<file path="src/rtl/dmem_pkg.sv">
// Shared definitions for the data-memory arbiter: size codes, FSM states,
// requester ids and the per-transaction capture record.
package dmem_pkg;

    localparam logic [1:0] SZ_WORD = 2'b00;
    localparam logic [1:0] SZ_HALF = 2'b01;
    localparam logic [1:0] SZ_BYTE = 2'b10;

    typedef enum logic [1:0] {
        IDLE   = 2'd0,
        ACCESS = 2'd1,
        RESP   = 2'd2
    } state_t;

    typedef enum logic {
        PORT_C = 1'b0,
        PORT_D = 1'b1
    } port_t;

    // Everything about the accepted request that the RESP cycle still needs.
    typedef struct packed {
        port_t      owner;
        logic       we;
        logic [1:0] size;
        logic [1:0] off;
        logic       err;
    } cap_t;

endpackage

</file>
<file path="src/rtl/dmem_lane_align.sv">
// Byte-lane steering for a 4-lane memory: write enables, replicated store
// data, extracted/zero-extended load data and an alignment/size error flag.
module dmem_lane_align
    import dmem_pkg::*;
(
    input  logic [1:0]  size,
    input  logic [1:0]  offset,
    input  logic [31:0] wdata,
    input  logic [31:0] mem_rd_data,
    output logic [3:0]  byte_ctl,
    output logic [31:0] wr_data,
    output logic [31:0] rdata,
    output logic        misalign
);

    // Lane decode by size and low address bits; illegal size counts as misaligned.
    always_comb begin
        byte_ctl = 4'b0000;
        wr_data  = wdata;
        rdata    = 32'b0;
        misalign = 1'b0;
        case (size)
            SZ_WORD: begin
                misalign = (offset != 2'b00);
                byte_ctl = 4'b1111;
                rdata    = mem_rd_data;
            end
            SZ_HALF: begin
                misalign = offset[0];
                byte_ctl = offset[1] ? 4'b1100 : 4'b0011;
                wr_data  = {2{wdata[15:0]}};
                rdata    = {16'b0, (offset[1] ? mem_rd_data[31:16] : mem_rd_data[15:0])};
            end
            SZ_BYTE: begin
                byte_ctl = 4'b0001 << offset;
                wr_data  = {4{wdata[7:0]}};
                rdata    = {24'b0, mem_rd_data[{offset, 3'b000} +: 8]};
            end
            default: begin
                misalign = 1'b1;
            end
        endcase
    end

endmodule

</file>
<file path="src/rtl/dmem_arbiter.sv">
// Two-port (CPU / DMA) arbiter in front of a single-port byte-lane data
// memory with one-cycle registered read. One transaction every 3 cycles:
// IDLE (handshake) -> ACCESS (memory samples) -> RESP (response pulse).
module dmem_arbiter
    import dmem_pkg::*;
#(
    parameter int AW         = 32,
    parameter int DW         = 32,
    parameter int FIXED_PRIO = 0
) (
    input  logic          clk,
    input  logic          rst_n,

    input  logic          c_req_valid,
    output logic          c_req_ready,
    input  logic          c_req_we,
    input  logic [1:0]    c_req_size,
    input  logic [AW-1:0] c_req_addr,
    input  logic [DW-1:0] c_req_wdata,
    output logic          c_rsp_valid,
    output logic [DW-1:0] c_rsp_rdata,
    output logic          c_rsp_err,

    input  logic          d_req_valid,
    output logic          d_req_ready,
    input  logic          d_req_we,
    input  logic [1:0]    d_req_size,
    input  logic [AW-1:0] d_req_addr,
    input  logic [DW-1:0] d_req_wdata,
    output logic          d_rsp_valid,
    output logic [DW-1:0] d_rsp_rdata,
    output logic          d_rsp_err,

    output logic          mem_wr_en,
    output logic [AW-1:0] mem_addr,
    output logic [DW-1:0] mem_wr_data,
    output logic [3:0]    mem_byte_ctl,
    input  logic [DW-1:0] mem_rd_data
);

    state_t        state, state_nxt;
    port_t         last_grant;
    cap_t          cap;

    logic          grant_c, grant_d, hs;
    logic          sel_we;
    logic [1:0]    sel_size;
    logic [AW-1:0] sel_addr;
    logic [DW-1:0] sel_wdata;

    logic [1:0]    al_size, al_off;
    logic [3:0]    al_ctl;
    logic [DW-1:0] al_wd, al_rd, rsp_data;
    logic          al_mis, rsp_fire;

    // Grant only in IDLE; on a tie the port that did not win last time goes.
    always_comb begin
        grant_c = 1'b0;
        grant_d = 1'b0;
        if (state == IDLE) begin
            if (c_req_valid && d_req_valid) begin
                if (FIXED_PRIO != 0 || last_grant == PORT_D) grant_c = 1'b1;
                else                                         grant_d = 1'b1;
            end else begin
                grant_c = c_req_valid;
                grant_d = d_req_valid;
            end
        end
    end

    // Outputs are muted while reset is held so a reset landing in RESP shows no response.
    assign c_req_ready = grant_c & rst_n;
    assign d_req_ready = grant_d & rst_n;
    assign hs          = grant_c | grant_d;

    assign sel_we    = grant_d ? d_req_we    : c_req_we;
    assign sel_size  = grant_d ? d_req_size  : c_req_size;
    assign sel_addr  = grant_d ? d_req_addr  : c_req_addr;
    assign sel_wdata = grant_d ? d_req_wdata : c_req_wdata;

    // One aligner serves both directions: the live request in IDLE, the captured one after.
    assign al_size = (state == IDLE) ? sel_size       : cap.size;
    assign al_off  = (state == IDLE) ? sel_addr[1:0]  : cap.off;

    dmem_lane_align u_align (
        .size        (al_size),
        .offset      (al_off),
        .wdata       (sel_wdata),
        .mem_rd_data (mem_rd_data),
        .byte_ctl    (al_ctl),
        .wr_data     (al_wd),
        .rdata       (al_rd),
        .misalign    (al_mis)
    );

    // Next-state: handshake starts the fixed three-cycle sequence.
    always_comb begin
        state_nxt = state;
        case (state)
            IDLE:    if (hs) state_nxt = ACCESS;
            ACCESS:  state_nxt = RESP;
            RESP:    state_nxt = IDLE;
            default: state_nxt = IDLE;
        endcase
    end

    // State register.
    always_ff @(posedge clk) begin
        if (!rst_n) state <= IDLE;
        else        state <= state_nxt;
    end

    // Capture request and register memory controls; write strobe lasts only the ACCESS cycle.
    always_ff @(posedge clk) begin
        if (!rst_n) begin
            last_grant   <= PORT_D;
            cap          <= '0;
            mem_wr_en    <= 1'b0;
            mem_byte_ctl <= 4'b0000;
            mem_addr     <= '0;
            mem_wr_data  <= '0;
        end else if (hs) begin
            last_grant   <= grant_d ? PORT_D : PORT_C;
            cap.owner    <= grant_d ? PORT_D : PORT_C;
            cap.we       <= sel_we;
            cap.size     <= sel_size;
            cap.off      <= sel_addr[1:0];
            cap.err      <= al_mis;
            mem_addr     <= sel_addr;
            mem_wr_data  <= al_wd;
            mem_wr_en    <= sel_we & ~al_mis;
            mem_byte_ctl <= (sel_we && !al_mis) ? al_ctl : 4'b0000;
        end else if (state == ACCESS) begin
            mem_wr_en    <= 1'b0;
            mem_byte_ctl <= 4'b0000;
        end
    end

    // Response steering: stores and errors return zero data.
    assign rsp_fire = (state == RESP) && rst_n;
    assign rsp_data = (cap.we || cap.err) ? '0 : al_rd;

    assign c_rsp_valid = rsp_fire && (cap.owner == PORT_C);
    assign d_rsp_valid = rsp_fire && (cap.owner == PORT_D);
    assign c_rsp_rdata = c_rsp_valid ? rsp_data : '0;
    assign d_rsp_rdata = d_rsp_valid ? rsp_data : '0;
    assign c_rsp_err   = c_rsp_valid & cap.err;
    assign d_rsp_err   = d_rsp_valid & cap.err;

endmodule

</file>
<file path="config.mk">
export PLATFORM = ihp-sg13g2
export DESIGN_NAME = dmem_arbiter
export DESIGN_NICKNAME = d
export VERILOG_FILES = /design/src/rtl/dmem_pkg.sv /design/src/rtl/dmem_lane_align.sv /design/src/rtl/dmem_arbiter.sv
export SDC_FILE = /design/constraint.sdc
export NUM_CORES = 1
export LEC_CHECK = 0
export BUFFER_PORTS_ARGS = -buffer_cell sg13g2_buf_2
export CAP_MARGIN = 5
export CORE_MARGIN = 24
export CORE_UTILIZATION = 35
export CTS_CLUSTER_SIZE = 7
export DETAILED_ROUTE_END_ITERATION = 12
export PLACE_DENSITY = 0.67
export REMOVE_ABC_BUFFERS = 1
export SLEW_MARGIN = 20
export SYNTH_ARGS = -nofsm -noshare
export SYNTH_HDL_FRONTEND = slang
export SYNTH_SLANG_ARGS = --single-unit
export TNS_END_PERCENT = 30
</file>
<file path="constraint.sdc">
create_clock -name clk -period 4.5 [get_ports clk]
set_clock_uncertainty 0.1 [all_clocks]
set_input_delay 1.125 -clock clk [delete_from_list [all_inputs] [get_ports clk]]
set_output_delay 1.125 -clock clk [all_outputs]
set_load 0.02 [all_outputs]
</file>
==> run summary, run 1 <==
The library cell used most frequently in the layout, excluding fill and tap cells, is buf_2. The insertion delay to the later sink of the worst-skew pair is 290 ps. The post-route clock period utilization is 83.6%. The first-pass GRT wire length is 48400 µm. The busiest layer in global routing is Metal2. The floorplan has 44 rows. The min-delay analysis places its worst path in the category flop to flop.

The data required time at the worst endpoint came out at 3270 ps. The pre-CTS worst setup slack came out at 754 ps. The post-synthesis to final-layout area growth is 39.6%. The power per cell area is 167 nW/µm². The top flip-flop cell by instance count after synthesis is dfrbpq_1. The achievable clock frequency is 266 MHz. The routed wire length on Metal4 came out at 823 µm. Leaving out fill and tap cells, the most frequent cells in the layout are buf_2, nand2_1, nor2_1.

The worst register-to-register path ends at mem_wr_data[27]$_SDFFE_PN0P_. Setup repair after global routing left no endpoint under its margin. The mean routed wirelength per cell came out at 28.8 µm.

The number of clock sinks seen by CTS is 77. For this run, the register share of the synthesized area comes to 37.6%. In this run the clock root is driven by a buf_8.

The area of the die came out at 47300 µm². The checks that failed: fanout limit. The critical-path maximum fanout is 8. The final-report hold violation count came out at 0. The number of max-fanout violations in the final report came out at 1. The proportion of layout cells with a drive suffix above 1 came out at 29.4%. The instance count after placement with tap cells included came out at 1136. The routed wire length came out at 33300 µm. The relative max-transition margin came out at 74.9%. The total setup violations reported at the end of the flow came out at 0.

The worst setup margin is 737 ps. For this run, the detailed router's first-pass iteration total came to 4. After legalization and detailed placement, the total HPWL measured 28100 µm.

The via count of the first global-routing pass came out at 6590. The post-CTS setup repair buffer count is 0. In this run the cell area measured after placement is 13300 µm².

The startpoint identified for the worst hold timing path is mem_wr_data[17]$_SDFFE_PN0P_. The worst setup path is launched from a primary input. The final cell count without fillers came out at 1156. In the final routing, the length of wire on Metal2 measures 15500 µm. The remaining antenna violation count after routing came out at 0. The count of warnings emitted by yosys came out at 1. The global routing Metal4 resource utilization came out at 0.0647%.

TritonCTS created 17 clock buffers. The max-slew violation count was 0. The transition at the pin with the smallest max-transition slack came out at 628 ps. The worst setup path is of the primary input to output pin kind.

In the post-synthesis netlist, the biggest area contributors are dfrbpq_1, mux2_1, nand2_1. The worst hold path was traced through 2 stages. The clock period minus worst slack is 3760 ps.

The overall via count from detail_route came out at 6368. 309 I/O pins were placed. The number of antenna violations at the first check in global routing came out at 0. The number of nets in the finished design came out at 1325.

For this run, design rule violations remaining after detail routing come to 0. The H-tree was split into 4 levels. The number of maximum-capacitance constraint violations came out at 0. Once layout is done, the placed cells without fillers occupy 14000 µm². The maximum clock path buffer count is 2. The total power is 2340 µW. The total Metal3 wirelength after detailed routing is 17000 µm.

The post-synthesis register bit count is 77. The horizontal extent of the die is 217 µm. The Metal3 capacity usage during global routing came out at 16.5%. After clock tree synthesis, the clock-pin slew on the worst setup and hold paths is 30 ps. In this run the standard cell core region covers 28100 µm². Entering global routing, the biggest net connects 17 pins.

Across all register-to-register paths, the minimum setup slack is 2170 ps. The cell type with the highest aggregate area in the netlist is dfrbpq_1. The worst-case vdd ir drop came out at 3270 µV. The antenna diode count is 0. The path with the worst hold slack has its endpoint at mem_wr_data[17]$_SDFFE_PN0P_. The quantity of hold-fixing buffers added after cts is 0. During tapcell insertion the tool placed 0 well taps. Averaged over all synthesized cells, the footprint is 13.5 µm². The first routing iteration left 309 violations. The overflow left after global routing is 0. In the global route stage, Metal2 resource usage came out at 20.3%. The number of cells on the worst reg-to-reg path is 11. The startpoint identified for the worst register-to-register timing path is state[0]$_SDFFE_PN0P_. The post-synthesis instance total is 742. The overall fraction of global-route tracks in use is 9.12%.

The top cell type's share of synthesized area is 37.6%. In this run the static leakage power is 0.959 µW. TritonCTS built the clock tree. The starting density of the core is 35.7%. The final weighted congestion of routability-driven global placement came out at 0.632. The netlist uses 28 different library cells. The count of buffers from port buffering came out at 308. The die boundary height came out at 217 µm. The type of destination of the critical path is an output pin. The flow ran to the end, but the final reports show violations.

The arrival time of the worst setup path is 2540 ps. The ratio of routed vias to standard cells is 5.51. The number of filler cells placed in the layout came out at 1715. The synthesized cell area is 10000 µm². Gates resized during post-CTS repair numbered 0.
==> logic make-up after synthesis <==
kind of cell | Yosys count | synth area share (%)
and+or+nand+nor | 390 | 31.6
AOI/OAI and AO/OA | 148 | 13.8
DFF | 77 | 37.6
buffers and inverters | 71 | 7.12
muxes | 52 | 9.40
xor gates and xnor gates | 3 | 0.434
other | 1 | 0.0723
==> layout make-up <==
class / instances / area (µm²) / area share, %
flip-flops and latches: 77 / 3770 / 26.9
repair buffers: 383 / 3340 / 23.8
clock inverters: 3 / 16.3 / 0.117
multi-input cells: 593 / 5550 / 39.6
inverters: 6 / 34.5 / 0.246
tie cells: 77 / 559 / 3.99
clock buffers: 17 / 749 / 5.35
==> registers in the layout (all words and copies together) (netlist names) <==
register      cells
mem_addr         32
mem_wr_data      32
cap               5
mem_byte_ctl      4
state             2
last_grant        1
mem_wr_en         1
==> worst max-delay path, cell delays in order <==
cell and delay [ps]:
buf_2 70, and2_1 140, nor3_2 60, a221oi_1 280
nand3_1 150, nand2_2 70, buf_1 140, buf_1 190
nand3_1 120, nand3_1 70, buf_2 110
==> routing by layer <==
metal | share of wire (%) | vias up
Metal1 | - | 3291
Metal2 | 47 | 2924
Metal3 | 51 | 151
Metal4 | 2.5 | 2
Metal5 | 0.015 | -
==> through the flow <==
stage | util [%] | hold slack (ps) | setup TNS, ps
after floorplan | - | 187 | -7290
after global placement | 47.2 | 177 | 0
after detailed placement | 47.2 | 179 | 0
after CTS | 49.9 | 187 | 0
after global routing | 49.9 | 201 | 0
final | 49.9 | 187 | 0
==> report_power, final <==
group | switching (µW) | internal (µW)
clock network | 235 | 533
logic | 314 | 208
registers | 26.3 | 1020
==> cells in the mapped netlist, types with 7 or more instances <==
| library cell | number |
|---|---|
| mux2_1 | 52 |
| nor3_1 | 17 |
| buf_4 | 7 |
| buf_1 | 35 |
| o21ai_1 | 50 |
| nand2_1 | 121 |
| a21oi_1 | 89 |
| nor2b_1 | 16 |
| and2_1 | 44 |
| nor2_1 | 108 |
| nand3_1 | 71 |
| buf_2 | 15 |
| dfrbpq_1 | 77 |
| buf_8 | 8 |
==> how the worst max path moves through the flow <==
stage                      startpoint        endpoint  cells past startpoint
after detailed placement  c_req_valid  c_rsp_rdata[2]                     11
after CTS                 c_req_valid  c_rsp_rdata[2]                     11
after floorplan           c_req_valid  d_rsp_rdata[7]                      6
after global placement    c_req_valid  c_rsp_rdata[3]                     11
after global routing      c_req_valid  c_rsp_rdata[6]                     11
final                     c_req_valid  c_rsp_rdata[2]                     11
(Power assumes the default switching activity.)
==> run 2: changes to the inputs <==
- ABC_AREA: default -> 1
- PLACE_DENSITY: 0.67 -> 0.68
- clock period: 4.5 -> 3.9 ns (I/O delays scaled with it)
==> run 2 against run 1 <==
  * The run still ends with fanout limit unresolved
  * Non-clock buffer count grew 11
  * Critical path depth grew 5
  * Clock power grew 14%
  * Count of clock-buffer cells in the layout is the same
  * Sequential share of layout area grew 0.19 points
  * Utilization grew 1.5 points
  * Sequential power grew 17%
  * Register-to-register slack lost 350 ps
  * First-iteration DRC count shrank 22%
  * Global-route usage shrank 0.29 points
  * Largest cell class unchanged
==> run summary, run 2 <==
The count of TritonRoute iterations in the first routing pass is 4 (unchanged). In this run the most critical hold path is launched from mem_addr[3]$_SDFFE_PN0P_. The top cell type's share of synthesized area came out at 38.6% (+1.1 points). The H-tree level count is 4 (unchanged). The power per cell area came to 200 nW/µm² (+20%). The ratio of routed vias to standard cells is 5.27 (-4.3%).

The type of destination of the critical path is an output pin. The overflow left after global routing came out at 0 (unchanged). In the post-synthesis netlist, the cell with the most instances is nand2_1. The insertion delay to the later sink of the worst-skew pair is 290 ps (about the same). The area of the die is 46200 µm² (-2.1%). The overall fraction of global-route tracks in use came out at 8.83% (-0.29 points). The critical-path maximum fanout is 8 (unchanged). The commonest cells after synthesis are nand2_1, a21oi_1, dfrbpq_1. The clock slew seen by the registers of the worst setup and hold paths is 30 ps (about the same). The starting density of the core is 36.1% (+0.34 points). The post-synthesis to final-layout area growth came out at 42.5%. The end point of the worst hold path is mem_addr[3]$_SDFFE_PN0P_.

The synthesized design spends more area on one cell type than any other, namely dfrbpq_1. The post-synthesis instance total is 739 (-0.40%). The total power is 2790 µW (+19%). The pin count of the biggest net entering global routing came out at 17 (unchanged). The data required time at the worst endpoint came to 2820 ps (-450 ps). The type of origin of the critical path is a primary input. The number of maximum-capacitance constraint violations came out at 0 (unchanged).

In this run the critical register-to-register path is launched from state[0]$_SDFFE_PN0P_. The routed wire length is 31300 µm (-6.0%). The smallest clock period supported by the final layout is computed as 3590 ps. The checks that failed: fanout limit.

The share of the core filled with cells came out at 51.4% (+1.5 points). The largest registers in the layout are mem_addr (32), mem_wr_data (32), cap (5). The library cell used most frequently in the layout, excluding fill and tap cells, is buf_2.

Setup repair after global routing left no endpoint under its margin. The row count is 43 (-2.3%). The number of antenna violations at the first check in global routing is 0 (unchanged). The final-report hold violation count was 0 (unchanged). The post-route clock period utilization is 92.0%. The quantity of hold-fixing buffers added after cts came to 0 (unchanged). The arrival time of the worst setup path is 2510 ps (-30 ps).

The half-perimeter wire length after placement was 27000 µm (-3.9%). The post-cts gate resize count is 0 (unchanged). The mean routed wirelength per cell was 26.8 µm (-7.2%). The number of buffers created by CTS is 17 (unchanged).

The remaining antenna violation count after routing was 0 (unchanged). The tightest min-delay check is of the flop to flop type. TritonCTS built the clock tree.

The minimum setup slack among reg-to-reg paths is 1820 ps (-350 ps). The number of cells on the worst reg-to-reg path is 9 (-2). The core region area came out at 27100 µm² (-3.7%).

The well-tap cell count was 0 (unchanged). The proportion of layout cells with a drive suffix above 1 came out at 30.1% (+0.65 points). The worst register-to-register path ends at mem_wr_data[30]$_SDFFE_PN0P_. The count of warnings emitted by yosys was 1 (unchanged).

The transition at the pin with the smallest max-transition slack came out at 307 ps (-321 ps). The die boundary height is 215 µm (-1.1%). The number of clock sinks seen by CTS is 77 (unchanged).

The horizontal extent of the die came out at 215 µm (-1.1%). The maximum clock path buffer count came to 2 (unchanged). The relative max-transition margin came out at 87.8% (+13 points).

The worst setup path is of the primary input to output pin kind. The leakage power came out at 0.899 µW (-6.3%). The first-pass GRT wire length is 45800 µm (-5.4%). The synthesized cell area came out at 9770 µm² (-2.7%). In the synthesized netlist the dominant register cell turns out to be dfrbpq_1. The number of top-level pins was 309 (unchanged). By area the synthesized netlist is led by dfrbpq_1, a21oi_1, nand2b_1.

Clock tree synthesis selected as its root buffer the cell buf_8. The final weighted congestion of routability-driven global placement was 0.610 (-3.5%). In the layout the commonest cells are buf_2, nand2_1, buf_1. The post-synthesis register bit count came out at 77 (unchanged). The average cell area after synthesis came out at 13.2 µm² (-2.4%). The antenna diode count came to 0 (unchanged). The part of the Yosys area used for sequential elements is 38.6% (+1.1 points). The count of buffers from port buffering came to 308 (unchanged). The number of max-fanout violations in the final report came to 1 (unchanged). The overall via count from detail_route is 6171 (-3.1%). The via count of the first global-routing pass is 6699 (+1.7%). The initial DRC count came out at 240 (-22%). The post-CTS setup repair buffer count is 0 (unchanged). The number of DRC violations after detailed routing came to 0 (unchanged). The worst-case vdd ir drop is 2740 µV (-16%). The max-slew violation count is 0 (unchanged). The number of library cell types mapped by synthesis came out at 27 (-3.6%). The number of nets in the finished design is 1340 (+1.1%). The total setup violations reported at the end of the flow is 0 (unchanged). The flow ran to the end, but the final reports show violations. The worst hold path cell count is 2 (unchanged). Based on the critical path, the design can be clocked at up to 279 MHz.
[run 2: where the power goes]
group | total [µW] | internal (µW) | switching [µW]
clock network | 877 | 615 | 261
logic | 676 | 251 | 425
registers | 1230 | 1200 | 35.0
[run 2: worst max-delay path by stage]
stage | cells after the start | start | slack [ps] | end
floorplan | 6 | c_req_valid | -650 | cap[5]$_SDFFE_PN0P_
CTS | 16 | d_req_valid | 340 | d_rsp_rdata[6]
global placement | 16 | d_req_valid | 400 | d_rsp_rdata[6]
finish | 16 | d_req_valid | 310 | d_rsp_rdata[6]
detailed placement | 16 | d_req_valid | 350 | d_rsp_rdata[6]
global route | 16 | d_req_valid | 120 | c_rsp_rdata[5]
[run 2: kinds of logic after synthesis]
group | Yosys count | synth area share [%]
flip-flops | 77 | 38.6
other | 1 | 0.0743
buffers and inverters | 107 | 8.83
multiplexers | 23 | 4.27
AND/OR/NAND/NOR | 377 | 33.6
AO/OA/AOI/OAI | 154 | 14.6
[run 2: per-layer routing]
layer | routed length, µm | GRT usage [%] | share of wire (%) | vias up
Metal1 | - | - | - | 3329
Metal2 | 14900 | 19.4 | 47 | 2771
Metal3 | 15900 | 16.2 | 51 | 71
Metal4 | 576 | 0 | 1.8 | 0
Metal5 | 0 | 0 | 0 | -
[run 2: cell type report]
type | instances | area (µm²)
Timing Repair Buffer | 394 | 3420
Sequential cell | 77 | 3770
Clock buffer | 17 | 749
Fill cell | 1631 | 13200
Tie cell | 77 | 559
Multi-Input combinational cell | 554 | 5120
Inverter | 49 | 278
Clock inverter | 3 | 16.3
[run 2: worst max-delay path, stage by stage]
cell and delay (ps):
buf_2 60, inv_1 30, a21oi_2 140, nand2_2 130
nand2b_2 60, nand3_1 90, nand2_2 120, nand2_2 90
buf_1 140, buf_1 190, nor3_1 130, nor2_1 50
nand3_1 50, nand2_2 70, nor2b_1 60, buf_2 110
[run 2: through the flow]
| stage | setup slack [ps] | instances | hold WS (ps) | TNS (ps) | instance area, µm² |
|---|---|---|---|---|---|
| finish | 314 | 1171 | 200 | 0 | 13900 |
| global route | 124 | 1171 | 215 | 0 | 13900 |
| CTS | 344 | 1171 | 204 | 0 | 13900 |
| detailed placement | 349 | 1151 | 196 | 0 | 13200 |
| global placement | 400 | 1151 | 191 | 0 | 13200 |
| floorplan | -654 | 757 | 193 | -32930 | 9730 |
==> run 3: changes to the inputs <==
- PLACE_DENSITY: 0.68 -> 0.74
==> run 3 against run 2 <==
  * The run still ends with fanout limit unresolved
  * Die area is the same
  * Register-to-register slack lost 260 ps
  * Clock power is essentially flat
  * Sequential share of layout area is essentially flat
  * Combinational power grew 2%
  * Critical path depth is the same
  * Utilization is essentially flat
  * Routed wire length grew 3.6%
  * First-iteration DRC count grew 48%
  * Sequential cell count is the same
  * Sequential power is essentially flat
  * Total power grew 0.32%
  * Critical endpoint is now c_rsp_rdata[3]
  * Largest cell class unchanged
==> run summary, run 3 (synthesis results as in run 2) <==
The flow ran to the end, but the final reports show violations. The checks that failed: fanout limit. The share of the core filled with cells came out at 51.4% (about the same).

The post-cts gate resize count came to 0 (unchanged). The largest registers in the layout are mem_addr (32), mem_wr_data (32), cap (5). The power dissipated by switching net loads came out at 728 µW (+0.99%).

The via count of the first global-routing pass came out at 6605 (-1.4%). The remaining antenna violation count after routing is 0 (unchanged). The type of origin of the critical path is a primary input. The number of top-level pins is 309 (unchanged). The core region area came out at 27100 µm² (unchanged). The clock network power share is 31.3% (-0.2 points).

The mean routed wirelength per cell is 27.7 µm (+3.5%). The overflow left after global routing is 0 (unchanged). The area of the die came out at 46200 µm² (unchanged). The starting density of the core came to 36.1% (unchanged). The initial DRC count is 354 (+48%). The post-synthesis to final-layout area growth came to 42.6% (about the same). The number of max-fanout violations in the final report is 1 (unchanged).

The most common cell after layout, fill and taps aside is buf_2. The worst-case vdd ir drop is 4230 µV (+54%). The total setup violations reported at the end of the flow was 0 (unchanged). The data required time at the worst endpoint is 2820 ps (about the same). The horizontal extent of the die came out at 215 µm (unchanged). The combinational share of power is 24.6% (+0.3 points). The final weighted congestion of routability-driven global placement came out at 0.610 (unchanged). The root buffer cell is buf_8.

The final-report hold violation count is 0 (unchanged). The achievable clock frequency came out at 279 MHz (about the same). The routed wire length is 32500 µm (+3.6%).

The maximum clock path buffer count is 2 (unchanged). The path class of the tightest hold or removal check is flop to flop. The relative max-transition margin was 86.5% (-1.2 points). TritonCTS built the clock tree.

The number of nets in the finished design came out at 1341 (+0.075%). The critical-path maximum fanout was 8 (unchanged). The routed length on Metal2 is 15300 µm (+3.2%). The worst setup path is captured at an output pin.

The cell-internal power came out at 2070 µW (about the same). The first-pass GRT wire length came out at 46800 µm (+2.2%). The well-tap cell count is 0 (unchanged). The number of DRC violations after detailed routing came out at 0 (unchanged).

The cell area reported after detailed placement is 13200 µm² (about the same). The insertion delay to the later sink of the worst-skew pair came out at 290 ps (about the same). The pin count of the biggest net entering global routing is 17 (unchanged). The number of filler cells placed in the layout was 1674 (+2.6%). The routed wire length on Metal4 is 453 µm (-21%). The leakage power came out at 0.892 µW (-0.79%).

The number of clock sinks seen by CTS came to 77 (unchanged). The post-CTS setup repair buffer count came to 0 (unchanged). The half-perimeter wire length after placement came out at 27900 µm (+3.1%). The number of buffers created by CTS came out at 17 (unchanged). The antenna diode count is 0 (unchanged). The post-route clock period utilization came out at 92.0% (about the same). The power share of the sequential group is 44.1% (-0.2 points). The overall via count from detail_route was 6237 (+1.1%). The worst setup margin came to 313 ps (-1.22 ps). The worst setup path is of the primary input to output pin kind. The post-route cell area came out at 13900 µm² (about the same). The arrival time of the worst setup path is 2510 ps (about the same). The pre-CTS worst setup slack was 354 ps (+4.37 ps).

The die boundary height was 215 µm (unchanged). The max-slew violation count is 0 (unchanged). The proportion of layout cells with a drive suffix above 1 was 29.9% (-0.11 points). The minimum setup slack among reg-to-reg paths is 1560 ps (-260 ps). The total Metal3 wirelength after detailed routing is 16700 µm (+4.9%). The row count is 43 (unchanged). The transition at the pin with the smallest max-transition slack came out at 338 ps (+30.8 ps).

The overall fraction of global-route tracks in use came out at 9.11% (+0.28 points). The power per cell area came out at 201 nW/µm² (+0.28%). Leaving out fill and tap cells, the most frequent cells in the layout are buf_2, nand2_1, buf_1. Setup repair after global routing left no endpoint under its margin. The quantity of hold-fixing buffers added after cts is 0 (unchanged). The worst hold-check slack was 201 ps (+1.86 ps).

The number of antenna violations at the first check in global routing is 0 (unchanged). The count of buffers from port buffering is 308 (unchanged). The number of maximum-capacitance constraint violations came out at 0 (unchanged).

The count of TritonRoute iterations in the first routing pass was 5 (+1). The clock period minus worst slack came to 3590 ps (+1.22 ps). The clock slew seen by the registers of the worst setup and hold paths was 30 ps (about the same). The ratio of routed vias to standard cells came out at 5.32 (+0.98%). The H-tree level count came out at 4 (unchanged). The switching share of power came out at 26.1% (+0.17 points).
==> run 3: cell count changes in the layout (fill, tap and decap cells not counted) <==
cell / change
buf_2: -1
buf_1: +2
==> run 3: cell type report <==
cell class	instances	area, µm²	share of cell area, %
Tie cell	77	559	4.01
Timing Repair Buffer	395	3430	24.6
Multi-Input combinational cell	554	5120	36.8
Clock inverter	3	16.3	0.117
Clock buffer	17	749	5.38
Inverter	49	278	1.99
Sequential cell	77	3770	27.1
==> run 3: path summary, 6_finish.rpt <==
check,start,end,cells past startpoint
max,d_req_valid,c_rsp_rdata[3],16
min,mem_addr[26]$_SDFFE_PN0P_,mem_addr[26]$_SDFFE_PN0P_,2
max reg2reg,last_grant$_SDFFE_PN1P_,mem_wr_data[31]$_SDFFE_PN0P_,13
min reg2reg,mem_addr[26]$_SDFFE_PN0P_,mem_addr[26]$_SDFFE_PN0P_,2
==> run 3: metal layers <==
layer | global-route usage, % | up-vias | part of all wire [%]
Metal3 | 16.5 | 79 | 51
Metal4 | 0 | 0 | 1.4
Metal1 | - | 3335 | -
Metal2 | 20.2 | 2823 | 47
Metal5 | 0 | - | 0
==> run 3: power by group through the flow <==
stage	Combinational, µW	Sequential, µW	Clock, µW
finish	688	1230	874
global route	762	1240	925
CTS	688	1230	891
detailed placement	686	1240	0
global placement	674	1240	0
floorplan	343	1290	0
==> run 3: worst max-delay path, cell delays in order <==
cell and delay [ps]:
buf_2 60, inv_1 40, a21oi_2 140, nand2_2 90
buf_1 150, nand2_1 50, nand3_1 70, nand2_1 80
nand2_2 120, buf_1 180, nor3_1 130, nor2_1 60
nand3_1 40, nand2_1 100, nor2b_1 90, buf_2 120
==> run 3: through the flow <==
stage / setup TNS [ps] / total power (µW) / instances
6_report: 0 / 2790 / 1172
4_1_cts: 0 / 2810 / 1172
3_3_place_gp: 0 / 1910 / 1152
2_1_floorplan: -32930 / 1630 / 757
5_1_grt: 0 / 2930 / 1172
3_5_place_dp: 0 / 1930 / 1152
